This run uses the IHP SG13G2 PDK with a modified .lib file. The gates' delay, capacitance and power values were changed, so the results differ from those of the original IHP SG13G2. The other PDK files (.lef, .gds, wire RC) are unchanged.

File: src/rtl/mc_regfile_ctrl.sv
// MCU-facing register file: synchronized async strobes, IDLE/WRITE/READ FSM,
// IO buffer config, PWM on/off with shadowed on-time, and io_din change IRQ.
module mc_regfile_ctrl #(
  parameter int MC_DATA_WIDTH = 16,
  parameter int MC_ADD_WIDTH  = 6,
  parameter int N_IO          = 5
) (
  input  logic                     clock,
  input  logic                     rst_n,
  input  logic                     mc_ce_n,
  input  logic                     mc_we_n,
  input  logic                     mc_oe_n,
  input  logic [MC_ADD_WIDTH-1:0]  mc_add,
  input  logic [MC_DATA_WIDTH-1:0] mc_din,
  output logic [MC_DATA_WIDTH-1:0] mc_dout,
  output logic                     mc_dout_en,
  output logic [N_IO-1:0]          io_oe,
  output logic [N_IO-1:0]          io_od,
  output logic [N_IO-1:0]          io_dir,
  output logic [N_IO-1:0]          io_dout,
  input  logic [N_IO-1:0]          io_din,
  output logic [15:0]              pwm_on,
  output logic [15:0]              pwm_off,
  output logic                     pwm_reset,
  output logic                     irq0_out,
  output logic                     irq0_dir
);
  localparam int DW = MC_DATA_WIDTH;
  localparam int AW = MC_ADD_WIDTH;

  localparam logic [AW-1:0] A_ID   = AW'(0);
  localparam logic [AW-1:0] A_CTRL = AW'(1);
  localparam logic [AW-1:0] A_OE   = AW'(2);
  localparam logic [AW-1:0] A_OD   = AW'(3);
  localparam logic [AW-1:0] A_DIR  = AW'(4);
  localparam logic [AW-1:0] A_DOUT = AW'(5);
  localparam logic [AW-1:0] A_DIN  = AW'(6);
  localparam logic [AW-1:0] A_PON  = AW'(7);
  localparam logic [AW-1:0] A_POFF = AW'(8);
  localparam logic [AW-1:0] A_IRQ  = AW'(9);

  typedef enum logic [1:0] {IDLE, WRITE, READ} state_t;

  logic [2:0]      strb1_q, strb2_q;
  logic [AW-1:0]   add1_q, add2_q;
  logic [DW-1:0]   din1_q, din2_q;
  logic [N_IO-1:0] io1_q, io2_q, io_prev_q;

  state_t          state_q;
  logic [AW-1:0]   wr_addr_q, rd_addr_q;
  logic [DW-1:0]   wr_data_q, dout_q;
  logic [1:0]      ctrl_q;
  logic [N_IO-1:0] oe_q, od_q, dir_q, iodo_q;
  logic [15:0]     shadow_q, pon_q, poff_q;
  logic            irq_q;

  logic ce_s, we_s, oe_s;
  logic commit, irq_set, irq_clr;

  assign ce_s = strb2_q[2];
  assign we_s = strb2_q[1];
  assign oe_s = strb2_q[0];

  assign commit  = (state_q == WRITE) && (we_s || ce_s);
  assign irq_set = (io2_q != io_prev_q);
  assign irq_clr = commit && (wr_addr_q == A_IRQ) && wr_data_q[0];

  function automatic logic [DW-1:0] rd_mux(input logic [AW-1:0] a);
    logic [DW-1:0] r;
    r = '0;
    unique case (1'b1)
      (a == A_ID):   r = DW'(16'hB0A1);
      (a == A_CTRL): r = DW'(ctrl_q);
      (a == A_OE):   r = DW'(oe_q);
      (a == A_OD):   r = DW'(od_q);
      (a == A_DIR):  r = DW'(dir_q);
      (a == A_DOUT): r = DW'(iodo_q);
      (a == A_DIN):  r = DW'(io2_q);
      (a == A_PON):  r = DW'(shadow_q);
      (a == A_POFF): r = DW'(poff_q);
      (a == A_IRQ):  r = DW'(irq_q);
      default:       r = '0;
    endcase
    return r;
  endfunction

  always_ff @(posedge clock or negedge rst_n) begin
    if (!rst_n) begin
      strb1_q <= 3'b111;
      strb2_q <= 3'b111;
      add1_q  <= '0;
      add2_q  <= '0;
      din1_q  <= '0;
      din2_q  <= '0;
      io1_q   <= '0;
      io2_q   <= '0;
    end else begin
      strb1_q <= {mc_ce_n, mc_we_n, mc_oe_n};
      strb2_q <= strb1_q;
      add1_q  <= mc_add;
      add2_q  <= add1_q;
      din1_q  <= mc_din;
      din2_q  <= din1_q;
      io1_q   <= io_din;
      io2_q   <= io1_q;
    end
  end

  always_ff @(posedge clock or negedge rst_n) begin
    if (!rst_n) begin
      state_q   <= IDLE;
      wr_addr_q <= '0;
      rd_addr_q <= '0;
      wr_data_q <= '0;
      dout_q    <= '0;
      ctrl_q    <= '0;
      oe_q      <= '0;
      od_q      <= '0;
      dir_q     <= '0;
      iodo_q    <= '0;
      shadow_q  <= '0;
      pon_q     <= '0;
      poff_q    <= '0;
      irq_q     <= 1'b0;
      io_prev_q <= '0;
    end else begin
      io_prev_q <= io2_q;
      // a change event beats a same-cycle W1C
      if (irq_set)      irq_q <= 1'b1;
      else if (irq_clr) irq_q <= 1'b0;

      unique case (state_q)
        IDLE: begin
          dout_q <= '0;
          if (!ce_s && !we_s) begin
            state_q   <= WRITE;
            wr_addr_q <= add2_q;
            wr_data_q <= din2_q;
          end else if (!ce_s && !oe_s) begin
            state_q   <= READ;
            rd_addr_q <= add2_q;
            dout_q    <= rd_mux(add2_q);
          end
        end
        WRITE: begin
          if (we_s || ce_s) begin
            state_q <= IDLE;
            unique case (1'b1)
              (wr_addr_q == A_CTRL): ctrl_q   <= wr_data_q[1:0];
              (wr_addr_q == A_OE):   oe_q     <= wr_data_q[N_IO-1:0];
              (wr_addr_q == A_OD):   od_q     <= wr_data_q[N_IO-1:0];
              (wr_addr_q == A_DIR):  dir_q    <= wr_data_q[N_IO-1:0];
              (wr_addr_q == A_DOUT): iodo_q   <= wr_data_q[N_IO-1:0];
              (wr_addr_q == A_PON):  shadow_q <= wr_data_q[15:0];
              (wr_addr_q == A_POFF): begin
                poff_q <= wr_data_q[15:0];
                pon_q  <= shadow_q;
              end
              default: ;
            endcase
          end else begin
            wr_addr_q <= add2_q;
            wr_data_q <= din2_q;
          end
        end
        READ: begin
          dout_q <= rd_mux(rd_addr_q);
          if (ce_s || oe_s) state_q <= IDLE;
        end
        default: state_q <= IDLE;
      endcase
    end
  end

  assign mc_dout    = dout_q;
  assign mc_dout_en = (state_q == READ) && !ce_s && !oe_s;
  assign io_oe      = oe_q;
  assign io_od      = od_q;
  assign io_dir     = dir_q;
  assign io_dout    = iodo_q;
  assign pwm_on     = pon_q;
  assign pwm_off    = poff_q;
  assign pwm_reset  = ~ctrl_q[0];
  assign irq0_dir   = ctrl_q[1];
  assign irq0_out   = ctrl_q[1] & irq_q;

endmodule

File: config.mk
export PLATFORM = ihp-sg13g2
export DESIGN_NAME = mc_regfile_ctrl
export DESIGN_NICKNAME = d
export VERILOG_FILES = /design/src/rtl/mc_regfile_ctrl.sv
export SDC_FILE = /design/constraint.sdc
export NUM_CORES = 1
export LEC_CHECK = 0
export ABC_AREA = 0
export BUFFER_PORTS_ARGS = -buffer_cell sg13g2_buf_2
export CORE_MARGIN = 20
export CORE_UTILIZATION = 55
export CTS_BUF_LIST = sg13g2_buf_4 sg13g2_buf_8 sg13g2_buf_16
export CTS_CLUSTER_SIZE = 8
export DETAILED_ROUTE_END_ITERATION = 8
export GPL_TIMING_DRIVEN = 0
export LIB_FILES = /design/modified/sg13g2_stdcell_typ_1p20V_25C.lib
export PLACE_DENSITY = 0.8
export SETUP_SLACK_MARGIN = 0.3
export SKIP_LAST_GASP = 1
export SYNTH_ARGS = -nofsm -noshare
export SYNTH_HDL_FRONTEND = slang
export SYNTH_SLANG_ARGS = --single-unit
export TNS_END_PERCENT = 1
File: constraint.sdc
create_clock -name clock -period 2.38 [get_ports clock]
set_input_delay 0.357 -clock clock [delete_from_list [all_inputs] [get_ports clock]]
set_output_delay 0.357 -clock clock [all_outputs]
set_load 0.01 [all_outputs]
File: ihp-sg13g2_excerpts/config.mk
# Some lines of ihp-sg13g2/config.mk
# A value set with ?= is a default, which the design's own settings replace.
export DONT_USE_CELLS += \
sg13g2_lgcp_1 \
sg13g2_sighold \
sg13g2_slgcp_1 \
sg13g2_dfrbp_2
export IO_PLACER_V ?= Metal2
export IO_PLACER_H ?= Metal3
export MIN_ROUTING_LAYER    ?= Metal2
export MAX_ROUTING_LAYER    ?= Metal5
File: ihp-sg13g2_excerpts/tech.lef
# Some lines of ihp-sg13g2/lef/sg13g2_tech.lef
LAYER Metal2
  TYPE ROUTING ;
  DIRECTION VERTICAL ;
  PITCH 0.48 ;
  WIDTH 0.20 ;
END Metal2
LAYER Metal3
  TYPE ROUTING ;
  DIRECTION HORIZONTAL ;
  PITCH 0.42 ;
  WIDTH 0.20 ;
END Metal3
LAYER Metal4
  TYPE ROUTING ;
  DIRECTION VERTICAL ;
  PITCH 0.48 ;
  WIDTH 0.20 ;
END Metal4
LAYER Metal5
  TYPE ROUTING ;
  DIRECTION HORIZONTAL ;
  PITCH 0.42 ;
  WIDTH 0.20 ;
END Metal5
# Some lines of ihp-sg13g2/lef/sg13g2_stdcell.lef
SITE CoreSite
  CLASS CORE ;
  SIZE 0.48 BY 3.78 ;
END CoreSite
File: ihp-sg13g2_excerpts/setRC.tcl
# Some lines of ihp-sg13g2/setRC.tcl
# kohm/um and pF/um, for estimates until the routed wires are extracted.
set_layer_rc -layer Metal2 -resistance 2.53519E-03 -capacitance 1.69121E-04
set_layer_rc -layer Metal3 -resistance 1.54329E-03 -capacitance 1.82832E-04
set_layer_rc -layer Metal4 -resistance 6.31424E-04 -capacitance 1.66454E-04
set_layer_rc -layer Metal5 -resistance 6.84051E-04 -capacitance 8.57431E-05
set_wire_rc -signal -resistance 2.07259E-03 -capacitance 1.73072E-04
set_wire_rc -clock -resistance 2.48603E-03 -capacitance 1.44812E-04
File: ihp-sg13g2_excerpts/modified/cells.lib
/* Modified .lib (not the original IHP SG13G2 values) */
/* An excerpt, not the whole library; the values are the modified ones that the flow read. Cells:
   for some kinds of gate, the type with the most instances after synthesis. It also covers part of
   the worst setup path after layout. Some of that path's arcs have their delay table, with only the
   index points near the path's slews and loads. Where several tables fit an arc's edges, the
   slowest sets its delay; tables that set no delay on this path are left out. Further tables are
   examples, with their first few index points only. Other cells, attributes and tables are omitted.
   */
/* /design/modified/sg13g2_stdcell_typ_1p20V_25C.lib (modified) */
library (sg13g2_stdcell_typ_1p20V_25C) {
  delay_model : table_lookup;
  capacitive_load_unit (1,pf);
  leakage_power_unit : "1pW";
  time_unit : "1ns";
  voltage_unit : "1V";
  nom_voltage : 1.2;
  power_lut_template (POWER_7x7ds1) {
    variable_1 : input_transition_time;
    variable_2 : total_output_net_capacitance;
  }
  lu_table_template (TIMING_DELAY_7x7ds1) {
    variable_1 : input_net_transition;
    variable_2 : total_output_net_capacitance;
  }
  power_lut_template (passive_POWER_7x1ds1) {
    variable_1 : input_transition_time;
  }
  cell (sg13g2_a22oi_1) {
    area : 10.8486;
    cell_leakage_power : 131.922;
    pin (Y) {
      direction : "output";
      function : "!((A1*A2)+(B1*B2))";
      timing () {
        related_pin : "A1";
        timing_sense : negative_unate;
        timing_type : combinational;
        cell_rise (TIMING_DELAY_7x7ds1) {
          index_1 ("0.0186, 0.0966, 0.174");
          index_2 ("0.001, 0.0234");
          values ( \
            "0.0405565, 0.139162", \
            "0.061521, 0.164142", \
            "0.0739879, 0.184934" \
          );
        }
      }
    }
    pin (A1) {
      direction : "input";
      capacitance : 0.00276221;
    }
    pin (A2) {
      direction : "input";
      capacitance : 0.00275516;
    }
    pin (B1) {
      direction : "input";
      capacitance : 0.0027037;
    }
    pin (B2) {
      direction : "input";
      capacitance : 0.0026837;
    }
  }
  cell (sg13g2_and2_1) {
    area : 9.072;
    cell_leakage_power : 140.362;
    pin (X) {
      direction : "output";
      function : "(A*B)";
      timing () {
        related_pin : "A";
        timing_sense : positive_unate;
        timing_type : combinational;
        cell_rise (TIMING_DELAY_7x7ds1) {
          index_1 ("0.0186, 0.0966");
          index_2 ("0.001, 0.0234");
          values ( \
            "0.0497231, 0.101311", \
            "0.0738654, 0.126184" \
          );
        }
      }
    }
    pin (A) {
      direction : "input";
      capacitance : 0.00350873;
    }
    pin (B) {
      direction : "input";
      capacitance : 0.00349985;
    }
  }
  cell (sg13g2_buf_1) {
    area : 7.2576;
    cell_leakage_power : 157.753;
    pin (X) {
      direction : "output";
      function : "A";
    }
    pin (A) {
      direction : "input";
      capacitance : 0.00291977;
    }
  }
  cell (sg13g2_buf_8) {
    area : 23.5872;
    pin (X) {
      direction : "output";
      function : "A";
      timing () {
        related_pin : "A";
        timing_sense : positive_unate;
        timing_type : combinational;
        cell_rise (TIMING_DELAY_7x7ds1) {
          index_1 ("0.0186, 0.0966, 0.174");
          index_2 ("0.001, 0.1872");
          values ( \
            "0.0620161, 0.142869", \
            "0.103983, 0.186141", \
            "0.131286, 0.215624" \
          );
        }
        cell_fall (TIMING_DELAY_7x7ds1) {
          index_1 ("0.174, 0.3294, 0.6408");
          index_2 ("0.001, 0.1872");
          values ( \
            "0.13868, 0.215178", \
            "0.178348, 0.260272", \
            "0.232673, 0.325101" \
          );
        }
      }
    }
    pin (A) {
      direction : "input";
      capacitance : 0.0110499;
    }
  }
  cell (sg13g2_dfrbpq_1) {
    area : 48.9888;
    cell_leakage_power : 490.095;
    pin (Q) {
      direction : "output";
      function : "IQ";
      timing () {
        related_pin : "CLK";
        timing_sense : non_unate;
        timing_type : rising_edge;
        cell_rise (TIMING_DELAY_7x7ds1) {
          index_1 ("0.0186, 0.0966");
          index_2 ("0.001, 0.0234");
          values ( \
            "0.0922241, 0.130718", \
            "0.114391, 0.153224" \
          );
        }
      }
    }
    pin (CLK) {
      direction : "input";
      capacitance : 0.00351749;
      internal_power () {
        rise_power (passive_POWER_7x1ds1) {
          index_1 ("0.0186, 0.0966");
          values ( \
            "0.00927931, 0.00895482" \
          );
        }
      }
    }
    pin (D) {
      direction : "input";
      capacitance : 0.00180292;
    }
    pin (RESET_B) {
      direction : "input";
      capacitance : 0.00646006;
    }
    ff (IQ,IQN) {
      clear : "RESET_B'";
      clocked_on : "CLK";
      next_state : "D";
    }
  }
  cell (sg13g2_inv_1) {
    area : 5.4432;
    cell_leakage_power : 47.2524;
    pin (Y) {
      direction : "output";
      function : "!(A)";
      timing () {
        related_pin : "A";
        timing_sense : negative_unate;
        timing_type : combinational;
        cell_rise (TIMING_DELAY_7x7ds1) {
          index_1 ("0.0186, 0.0966");
          index_2 ("0.001, 0.0234");
          values ( \
            "0.0178913, 0.0738603", \
            "0.0346551, 0.11082" \
          );
        }
      }
    }
    pin (A) {
      direction : "input";
      capacitance : 0.00384238;
    }
  }
  cell (sg13g2_mux2_1) {
    area : 18.144;
    cell_leakage_power : 169.974;
    pin (X) {
      direction : "output";
      function : "(!S*A0)+(S*A1)";
      timing () {
        related_pin : "S";
        timing_sense : negative_unate;
        timing_type : combinational;
        when : "(A0 * !A1)";
        cell_rise (TIMING_DELAY_7x7ds1) {
          index_1 ("0.0966, 0.174, 0.3294, 0.6408");
          index_2 ("0.001, 0.0234");
          values ( \
            "0.159283, 0.233484", \
            "0.181443, 0.255616", \
            "0.212896, 0.287137", \
            "0.256389, 0.330885" \
          );
        }
      }
      internal_power () {
        related_pin : "S";
        rise_power (POWER_7x7ds1) {
          index_1 ("0.0186, 0.0966, 0.174");
          index_2 ("0.001, 0.0234");
          values ( \
            "0.00490146, 0.00510698", \
            "0.00485213, 0.00504723", \
            "0.00483528, 0.00499215" \
          );
        }
      }
    }
    pin (A0) {
      direction : "input";
      capacitance : 0.00289177;
    }
    pin (A1) {
      direction : "input";
      capacitance : 0.00299999;
    }
    pin (S) {
      direction : "input";
      capacitance : 0.00525232;
    }
  }
  cell (sg13g2_nand2_1) {
    area : 7.2576;
    cell_leakage_power : 56.8719;
    pin (Y) {
      direction : "output";
      function : "!(A*B)";
    }
    pin (A) {
      direction : "input";
      capacitance : 0.0034054;
    }
    pin (B) {
      direction : "input";
      capacitance : 0.00351418;
    }
  }
  cell (sg13g2_nand2_2) {
    area : 10.8864;
    pin (Y) {
      direction : "output";
      function : "!(A*B)";
      timing () {
        related_pin : "A";
        timing_sense : negative_unate;
        timing_type : combinational;
        cell_fall (TIMING_DELAY_7x7ds1) {
          index_1 ("0.0966, 0.174, 0.3294");
          index_2 ("0.001, 0.0468, 0.078");
          values ( \
            "0.0501241, 0.174982, 0.244307", \
            "0.0622732, 0.212018, 0.285596", \
            "0.0786256, 0.27029, 0.356303" \
          );
        }
      }
    }
    pin (A) {
      direction : "input";
      capacitance : 0.00659811;
    }
    pin (B) {
      direction : "input";
      capacitance : 0.00674149;
    }
  }
  cell (sg13g2_nand4_1) {
    area : 10.8864;
    pin (Y) {
      direction : "output";
      function : "!(A*B*C*D)";
      timing () {
        related_pin : "B";
        timing_sense : negative_unate;
        timing_type : combinational;
        cell_fall (TIMING_DELAY_7x7ds1) {
          index_1 ("0.0186, 0.0966");
          index_2 ("0.001, 0.0234, 0.039, 0.0648");
          values ( \
            "0.0733599, 0.256674, 0.382678, 0.591121", \
            "0.100018, 0.289662, 0.416284, 0.625508" \
          );
        }
      }
    }
    pin (A) {
      direction : "input";
      capacitance : 0.00338782;
    }
    pin (B) {
      direction : "input";
      capacitance : 0.0035522;
    }
    pin (C) {
      direction : "input";
      capacitance : 0.0035743;
    }
    pin (D) {
      direction : "input";
      capacitance : 0.00353922;
    }
  }
  cell (sg13g2_nor2b_1) {
    area : 9.072;
    cell_leakage_power : 93.7858;
    pin (Y) {
      direction : "output";
      function : "!(A+!B_N)";
    }
    pin (A) {
      direction : "input";
      capacitance : 0.00362512;
    }
    pin (B_N) {
      direction : "input";
      capacitance : 0.00280975;
    }
  }
  cell (sg13g2_nor3_1) {
    area : 9.072;
    pin (Y) {
      direction : "output";
      function : "!(A+B+C)";
      timing () {
        related_pin : "C";
        timing_sense : negative_unate;
        timing_type : combinational;
        cell_rise (TIMING_DELAY_7x7ds1) {
          index_1 ("0.3294, 0.6408, 1.263");
          index_2 ("0.001, 0.0234");
          values ( \
            "0.100321, 0.315387", \
            "0.128253, 0.397524", \
            "0.168079, 0.513787" \
          );
        }
      }
    }
    pin (A) {
      direction : "input";
      capacitance : 0.00373362;
    }
    pin (B) {
      direction : "input";
      capacitance : 0.0037476;
    }
    pin (C) {
      direction : "input";
      capacitance : 0.00359446;
    }
  }
  cell (sg13g2_o21ai_1) {
    area : 9.072;
    cell_leakage_power : 182.362;
    pin (Y) {
      direction : "output";
      function : "!((A1+A2)*B1)";
      timing () {
        related_pin : "A1";
        timing_sense : negative_unate;
        timing_type : combinational;
        cell_rise (TIMING_DELAY_7x7ds1) {
          index_1 ("0.0186, 0.0966, 0.174");
          index_2 ("0.001, 0.0234, 0.039");
          values ( \
            "0.051468, 0.172193, 0.254858", \
            "0.0734182, 0.197145, 0.280027", \
            "0.0876907, 0.218499, 0.301685" \
          );
        }
      }
      internal_power () {
        related_pin : "B1";
        rise_power (POWER_7x7ds1) {
          index_1 ("0.0186, 0.0966");
          index_2 ("0.001, 0.0234, 0.039");
          values ( \
            "0.00107021, 0.00139475, 0.00138993", \
            "0.000973288, 0.00124559, 0.00127022" \
          );
        }
      }
    }
    pin (A1) {
      direction : "input";
      capacitance : 0.00397843;
    }
    pin (A2) {
      direction : "input";
      capacitance : 0.00394191;
    }
    pin (B1) {
      direction : "input";
      capacitance : 0.00378736;
    }
  }
  cell (sg13g2_or2_1) {
    area : 9.072;
    cell_leakage_power : 156.257;
    pin (X) {
      direction : "output";
      function : "(A+B)";
      timing () {
        related_pin : "A";
        timing_sense : positive_unate;
        timing_type : combinational;
        cell_rise (TIMING_DELAY_7x7ds1) {
          index_1 ("0.0186, 0.0966");
          index_2 ("0.001, 0.0234");
          values ( \
            "0.0360747, 0.0782982", \
            "0.0598595, 0.102418" \
          );
        }
      }
    }
    pin (A) {
      direction : "input";
      capacitance : 0.0033575;
    }
    pin (B) {
      direction : "input";
      capacitance : 0.00312408;
    }
  }
  cell (sg13g2_xor2_1) {
    area : 14.5152;
    cell_leakage_power : 197.754;
    pin (X) {
      direction : "output";
      function : "(A^B)";
      timing () {
        related_pin : "A";
        timing_sense : non_unate;
        timing_type : combinational;
        cell_rise (TIMING_DELAY_7x7ds1) {
          index_1 ("0.0186, 0.0966, 0.174");
          index_2 ("0.001, 0.0234, 0.039");
          values ( \
            "0.0440446, 0.143, 0.210775", \
            "0.0655047, 0.167825, 0.23582", \
            "0.0786375, 0.188723, 0.257287" \
          );
        }
      }
    }
    pin (A) {
      direction : "input";
      capacitance : 0.0064347;
    }
    pin (B) {
      direction : "input";
      capacitance : 0.00575188;
    }
  }
}
The following results are with the modified .lib, not the original.
Yosys cells after proc, flatten, opt, wreduce, memory -nomap -nowiden:

Index checks and enable logic that the tools add are counted.

* register bits: 182
* bits in latches: 0
* memory bits (writable): 0
* bits in read-only memories: 0
* input port bits: 32
* output and inout bits: 72
* logic and storage cells: 106
* memories: 0

* $add $sub $neg: 0
* $mul: 0
* div/mod/pow operators: 0
* $lt $le $gt $ge: 0
* equality and inequality tests: 34
* shift-type cells: 0
* muxes and demuxes: 18
* bitwise operators: 3
* reduce and logical (&&, ||, !) cells: 28

Operators with widths (count)
* $pmux W16 S10: 2
* $eq A6 B3 Y1 const B: 11
* $mux W16: 4
* $pmux W16 S2: 2
* $eq A6 B2 Y1 const B: 6
* $eq A6 B4 Y1 const B: 6
* $reduce_and A3 Y1: 10
* $eq A6 B1 Y1 const B: 3
* $logic_not A6 Y1: 2
* $mux W6: 2
* $pmux W6 S2: 1
* $mux W2: 4
* $logic_and A1 B1 Y1: 7
* $ne A2 B2 Y1 const B: 3
* $pmux W2 S3: 1
* $reduce_bool A2 Y1: 3
* $ne A5 B5 Y1: 1
* $logic_not A1 Y1: 3
* $ne A3 B3 Y1 const B: 1
* $eq A2 B1 Y1 const B: 1
* $eq A2 B2 Y1 const B: 1
* $logic_not A2 Y1: 1
* $logic_or A1 B1 Y1: 2
* $mux W1: 2
* other kinds (3): 4

Logic depth before layout (Yosys ltp):

* depth after elaboration: 6
* mapped depth: 7
* mapped depth without buffers: 5

Worst setup path before layout:

Ideal clock, no wire load.

* kind: register -> register
* start: register state_q[0]
* end: register shadow_q[10]
* library setup time: 70 ps
* arrival: 966 ps
* required time: 2310 ps
* setup slack: 1343 ps
* cell stages (with the launch flop): 8
* path buffers: 3
* clock period less this slack: 1037 ps
* cells stage by stage: dfrbpq_1 -> buf_8 -> nand4_1 -> nand3b_1 -> or2_1 -> buf_8 -> buf_8 -> mux2_1

* word-level cells in the longest chain between the ends: 2

Ends and longest elaborated chain
* start, declared: RTL line 49 `state_t state_q;`
* start signal, assigned: RTL line 111 `state_q <= IDLE;`
* start signal, assigned: RTL line 136 `state_q <= WRITE;`
* start signal, assigned: RTL line 140 `state_q <= READ;`
* $eq A2 B1 Y1: RTL line 132 `unique case (state_q)`
* $reduce_and A3 Y1 (no source line)
* end signal, assigned: RTL line 154 `(wr_addr_q == A_PON): shadow_q <= wr_data_q[15:0];`
* end, declared: RTL line 54 `logic [15:0] shadow_q, pon_q, poff_q;`

No other way between the ends.
A chain may end at the register's enable or synchronous reset.

Worst setup path after layout:

* start: register state_q[0]
* end: register poff_q[3] (netlist: pwm_off[3])

* word-level cells in the longest chain between the ends: 2

Ends and longest elaborated chain
* $eq A2 B1 Y1: RTL line 132
* $reduce_and A3 Y1 (no source line)
* end signal, assigned: RTL line 156 `poff_q <= wr_data_q[15:0];`
* end, declared: RTL line 54

No other way between the ends.

Use of the excerpt's cells after synthesis:

Cells by type
* dfrbpq_1: count 182, total area 8916.0 µm²
* mux2_1: count 99, total area 1796.3 µm²
* o21ai_1: count 33, total area 299.4 µm²
* nand2_1: count 28, total area 203.2 µm²
* inv_1: count 21, total area 114.3 µm²
* buf_1: count 19, total area 137.9 µm²
* a22oi_1: count 16, total area 173.6 µm²
* nor2b_1: count 13, total area 117.9 µm²
* nand4_1: count 10, total area 108.9 µm²
* and2_1: count 9, total area 81.6 µm²
* buf_8: count 6, total area 141.5 µm²
* nor3_1: count 6, total area 54.4 µm²
* xor2_1: count 3, total area 43.5 µm²
* or2_1: count 3, total area 27.2 µm²
* nand2_2: count 1, total area 10.9 µm²
* other types (17): count 105, total area 1335.4 µm²
* total: count 554, total area 13562.0 µm²

Slew, load and delay along the final worst setup path:

With extracted wires. A load is pins plus wire; the timer also models wire resistance, so a delay can differ from the table's value at that load.

* kind: register -> register
* clock arrival at the launching flip-flop: 0.4666 ns

Arc by arc
* dfrbpq_1: arc CLK->Q, edges rise->rise, input wire delay 0.0000 ns, input transition 0.0312 ns, output load 0.0130 pF, cell delay 0.1165 ns
* buf_8: arc A->X, edges rise->rise, input wire delay 0.0001 ns, input transition 0.0364 ns, output load 0.0272 pF, cell delay 0.0829 ns
* nand4_1: arc B->Y, edges rise->fall, input wire delay 0.0004 ns, input transition 0.0301 ns, output load 0.0340 pF, cell delay 0.3469 ns
* nor3_1: arc C->Y, edges fall->rise, input wire delay 0.0011 ns, input transition 0.4025 ns, output load 0.0078 pF, cell delay 0.1756 ns
* nand2_2: arc A->Y, edges rise->fall, input wire delay 0.0001 ns, input transition 0.1528 ns, output load 0.0551 pF, cell delay 0.2204 ns
* buf_8: arc A->X, edges fall->fall, input wire delay 0.0009 ns, input transition 0.1889 ns, output load 0.0252 pF, cell delay 0.1524 ns
* buf_1: arc A->X, edges fall->fall, input wire delay 0.0002 ns, input transition 0.0350 ns, output load 0.0653 pF, cell delay 0.2306 ns
* mux2_1: arc S->X, edges fall->rise, input wire delay 0.0007 ns, input transition 0.2280 ns, output load 0.0060 pF, cell delay 0.2088 ns

* arrival: 2.0042 ns
* required time: 2.7727 ns
* setup slack: 0.7685 ns

The following results are with the modified .lib, not the original.
==> metrics <==
Post-DRT Antenna Nets 0; Inserted Clock Buffers 49; final hold violations 0; Fin Clk Skew slightly above 0.009 ns; Design Area, Final 16,940 um^2; GRT Overall Usage 0.09468; Slew @ Worst Pin 0.4025 ns; antenna violations before repair 0; Synthesized Nets 586; #FFs+latches synth ~180; warnings from Yosys 1; area occupied by multi-input gates between 4000 and 5000 um^2; count leader, synth dfrbpq_1; # rows 40; max-fanout violation count 1; post-cts sizing count 0; pin count of the biggest net entering global routing 17; sequential area share after synthesis 0.6574; drt initial violations 347; post-detail-place hpwl a little over 20 mm; post-synthesis mux area share 0.1521; failing checks fanout limit; final hold slack roughly 0.11 ns; fin util 0.7159; CTS max path bufs 3; slowest CP cell nand4_1; Most used DFF post-synth dfrbpq_1; Critical Path End Type flop; status finished with violations; Synth top area share 0.6574; ranking of synthesized cells by area dfrbpq_1, mux2_1, o21ai_1, mux4_1, nand2_1; global route overflow 0; Post-Syn Area 13,560 um^2; HP Class reg -> reg; Metal3 wire length 12.02 mm; vias 5,463; CORE AREA 23,660 um^2; CP Buf/Inv Count 3; ratio of cells with drive above 1 in the final layout 0.2125; Layout Nets 824; Root Driver buf_8; Commonest cells post-synth dfrbpq_1, mux2_1, o21ai_1; tap cells 0; fmax 0.6205 GHz; Sequential cell area 8916 um^2; Crit Path Class reg -> reg; post-synthesis compound-gate area fraction 0.05949; Slew Viols, Final 0; largest family of logic cells by synthesized area multiplexers; RSZ-0062 raised after global routing no; Final Total Pwr 0.006785 W; CTS tree done; chip width 197.0 um; clock-pin slew on the worst setup and hold paths approximately 0.030 ns; fillcell total 946; # setup viols final 0; DRC 0; Hold Buf Count CTS 30; effective utilization at floorplan 0.5732; DR WL Metal4 1.574 mm; Critical Path Fanout Max 8; Top Metal Used Metal5; first-pass GRT wire length 41.50 mm; Most common cell on crit path buf_8; Cells after Synth 554; H-tree depth 5; crit path DAT around 2.0 ns; Top Ports 104; cells along the critical path buf_8, nand4_1, nor3_1, nand2_2, buf_8, buf_1, mux2_1; floorplan die height 197.0 um; GP Congestion approximately 0.54; Total Wirelength 27.23 mm; Post-Syn Area per Cell 24.48 um^2; delay-heaviest family, CP simple AND/OR/NAND/NOR gates; leakage power about 660 nW; max incr delay on CP 0.35 ns; diode count 0; peak supply drop 5862 uV; Critical Path Start Type flop; Max-slew headroom 0.8395; Max Cap Viol 0; # port buffers approximately 100; Metal2 WL 13.60 mm; Detailed Routing Iterations Pass 1 4; worst-skew pair later-pin latency approximately 0.47 ns; Via density 6.829; Area after DPL 14,890 um^2; xor/xnor share of the synthesized area 0.005351; Netlist cell types 32; Final Cycle Share 0.6771; Pwr Density around 400 nW/um^2; Simple-Gate Fraction of Synth Area 0.09191; post-CTS setup buffer count 0; Die Area 38,820 um^2; post-synth top area cell dfrbpq_1; WL/cell 34.04 um; Area growth syn-to-layout 24.88%; Crit path required time 2.77 ns; CTS Sinks 182; number of global-route vias before repair between 5,000 and 6,000; Period minus WS final 1.612 ns
==> sequential cells by signal, indices dropped and copies added (netlist names), 16 cells and up <==
name and cells:
mc_dout 16, pwm_on 16, din1_q 16, din2_q 16, wr_data_q 16, shadow_q 16, pwm_off 16
==> cell families after synthesis <==
group	Yosys count
xor gates and xnor gates	5
DFF	182
muxes	106
buffers and inverters	53
AOI/OAI and AO/OA	77
and+or+nand+nor	131
==> worst paths after layout <==
check / from / end / slack [ns] / depth (start not counted)
max: state_q[0] / pwm_off[3] / 0.77 / 7
min: din1_q[8] / din2_q[8] / 0.11 / 0
max reg2reg: state_q[0] / pwm_off[3] / 0.77 / 7
min reg2reg: din1_q[8] / din2_q[8] / 0.11 / 0
max in group asynchronous: rst_n / pwm_off[6] / 0.95 / 6
min in group asynchronous: rst_n / wr_data_q[15] / 0.45 / 3
==> layer usage <==
| layer | vias to the layer above | track usage |
|---|---|---|
| Metal1 | 2633 | - |
| Metal2 | 2572 | 0.2353 |
| Metal3 | 249 | 0.1467 |
| Metal4 | 9 | 0.007418 |
| Metal5 | - | 0 |
==> cell usage in the layout, fill, tap and decap left out, drive strengths merged <==
cell         netlist  routed
dlygate4sd3        0      30
a221oi            12      12
nand3b             4       4
nand4             10      10
and3               4       4
and4               2       2
xnor2              2       2
nor2b             13      13
nor2               9       9
or3                2       2
a22oi             16      16
inv               21      31
dfrbpq           182     182
xor2               3       3
mux2              99      99
buf               32     238
nand2             29      29
a21oi             12      12
mux4               7       7
and2               9       9
nand2b            12      12
or2                3       3
nor4               4       4
o21ai             33      33
nor3               7       7
a21o               4       4
nand3             21      21
or4                2       2
==> where the power goes <==
part           switching [W]  total (W)  internal [W]
registers           0.000201    0.00395       0.00375
logic               0.000333   0.000532      0.000200
clock network        0.00115    0.00231       0.00115
total                0.00169    0.00679       0.00510
==> through the flow <==
step                setup slack, ns  instances  setup TNS (ns)
global route                 0.6639        800               0
detailed placement           0.4969        711               0
global placement            -0.6594        657         -110.64
CTS                          0.7803        800               0
finish                       0.7685        800               0
floorplan                     1.343        554               0
==> final cells by class <==
class,instances,share of cell area
inverters,21,0.006749
repair buffers,187,0.1072
clock buffers,49,0.08881
flip-flops and latches,182,0.5264
clock inverters,10,0.003214
multi-input cells,319,0.2473
plain buffers,32,0.02025
(Power assumes the default switching activity.)
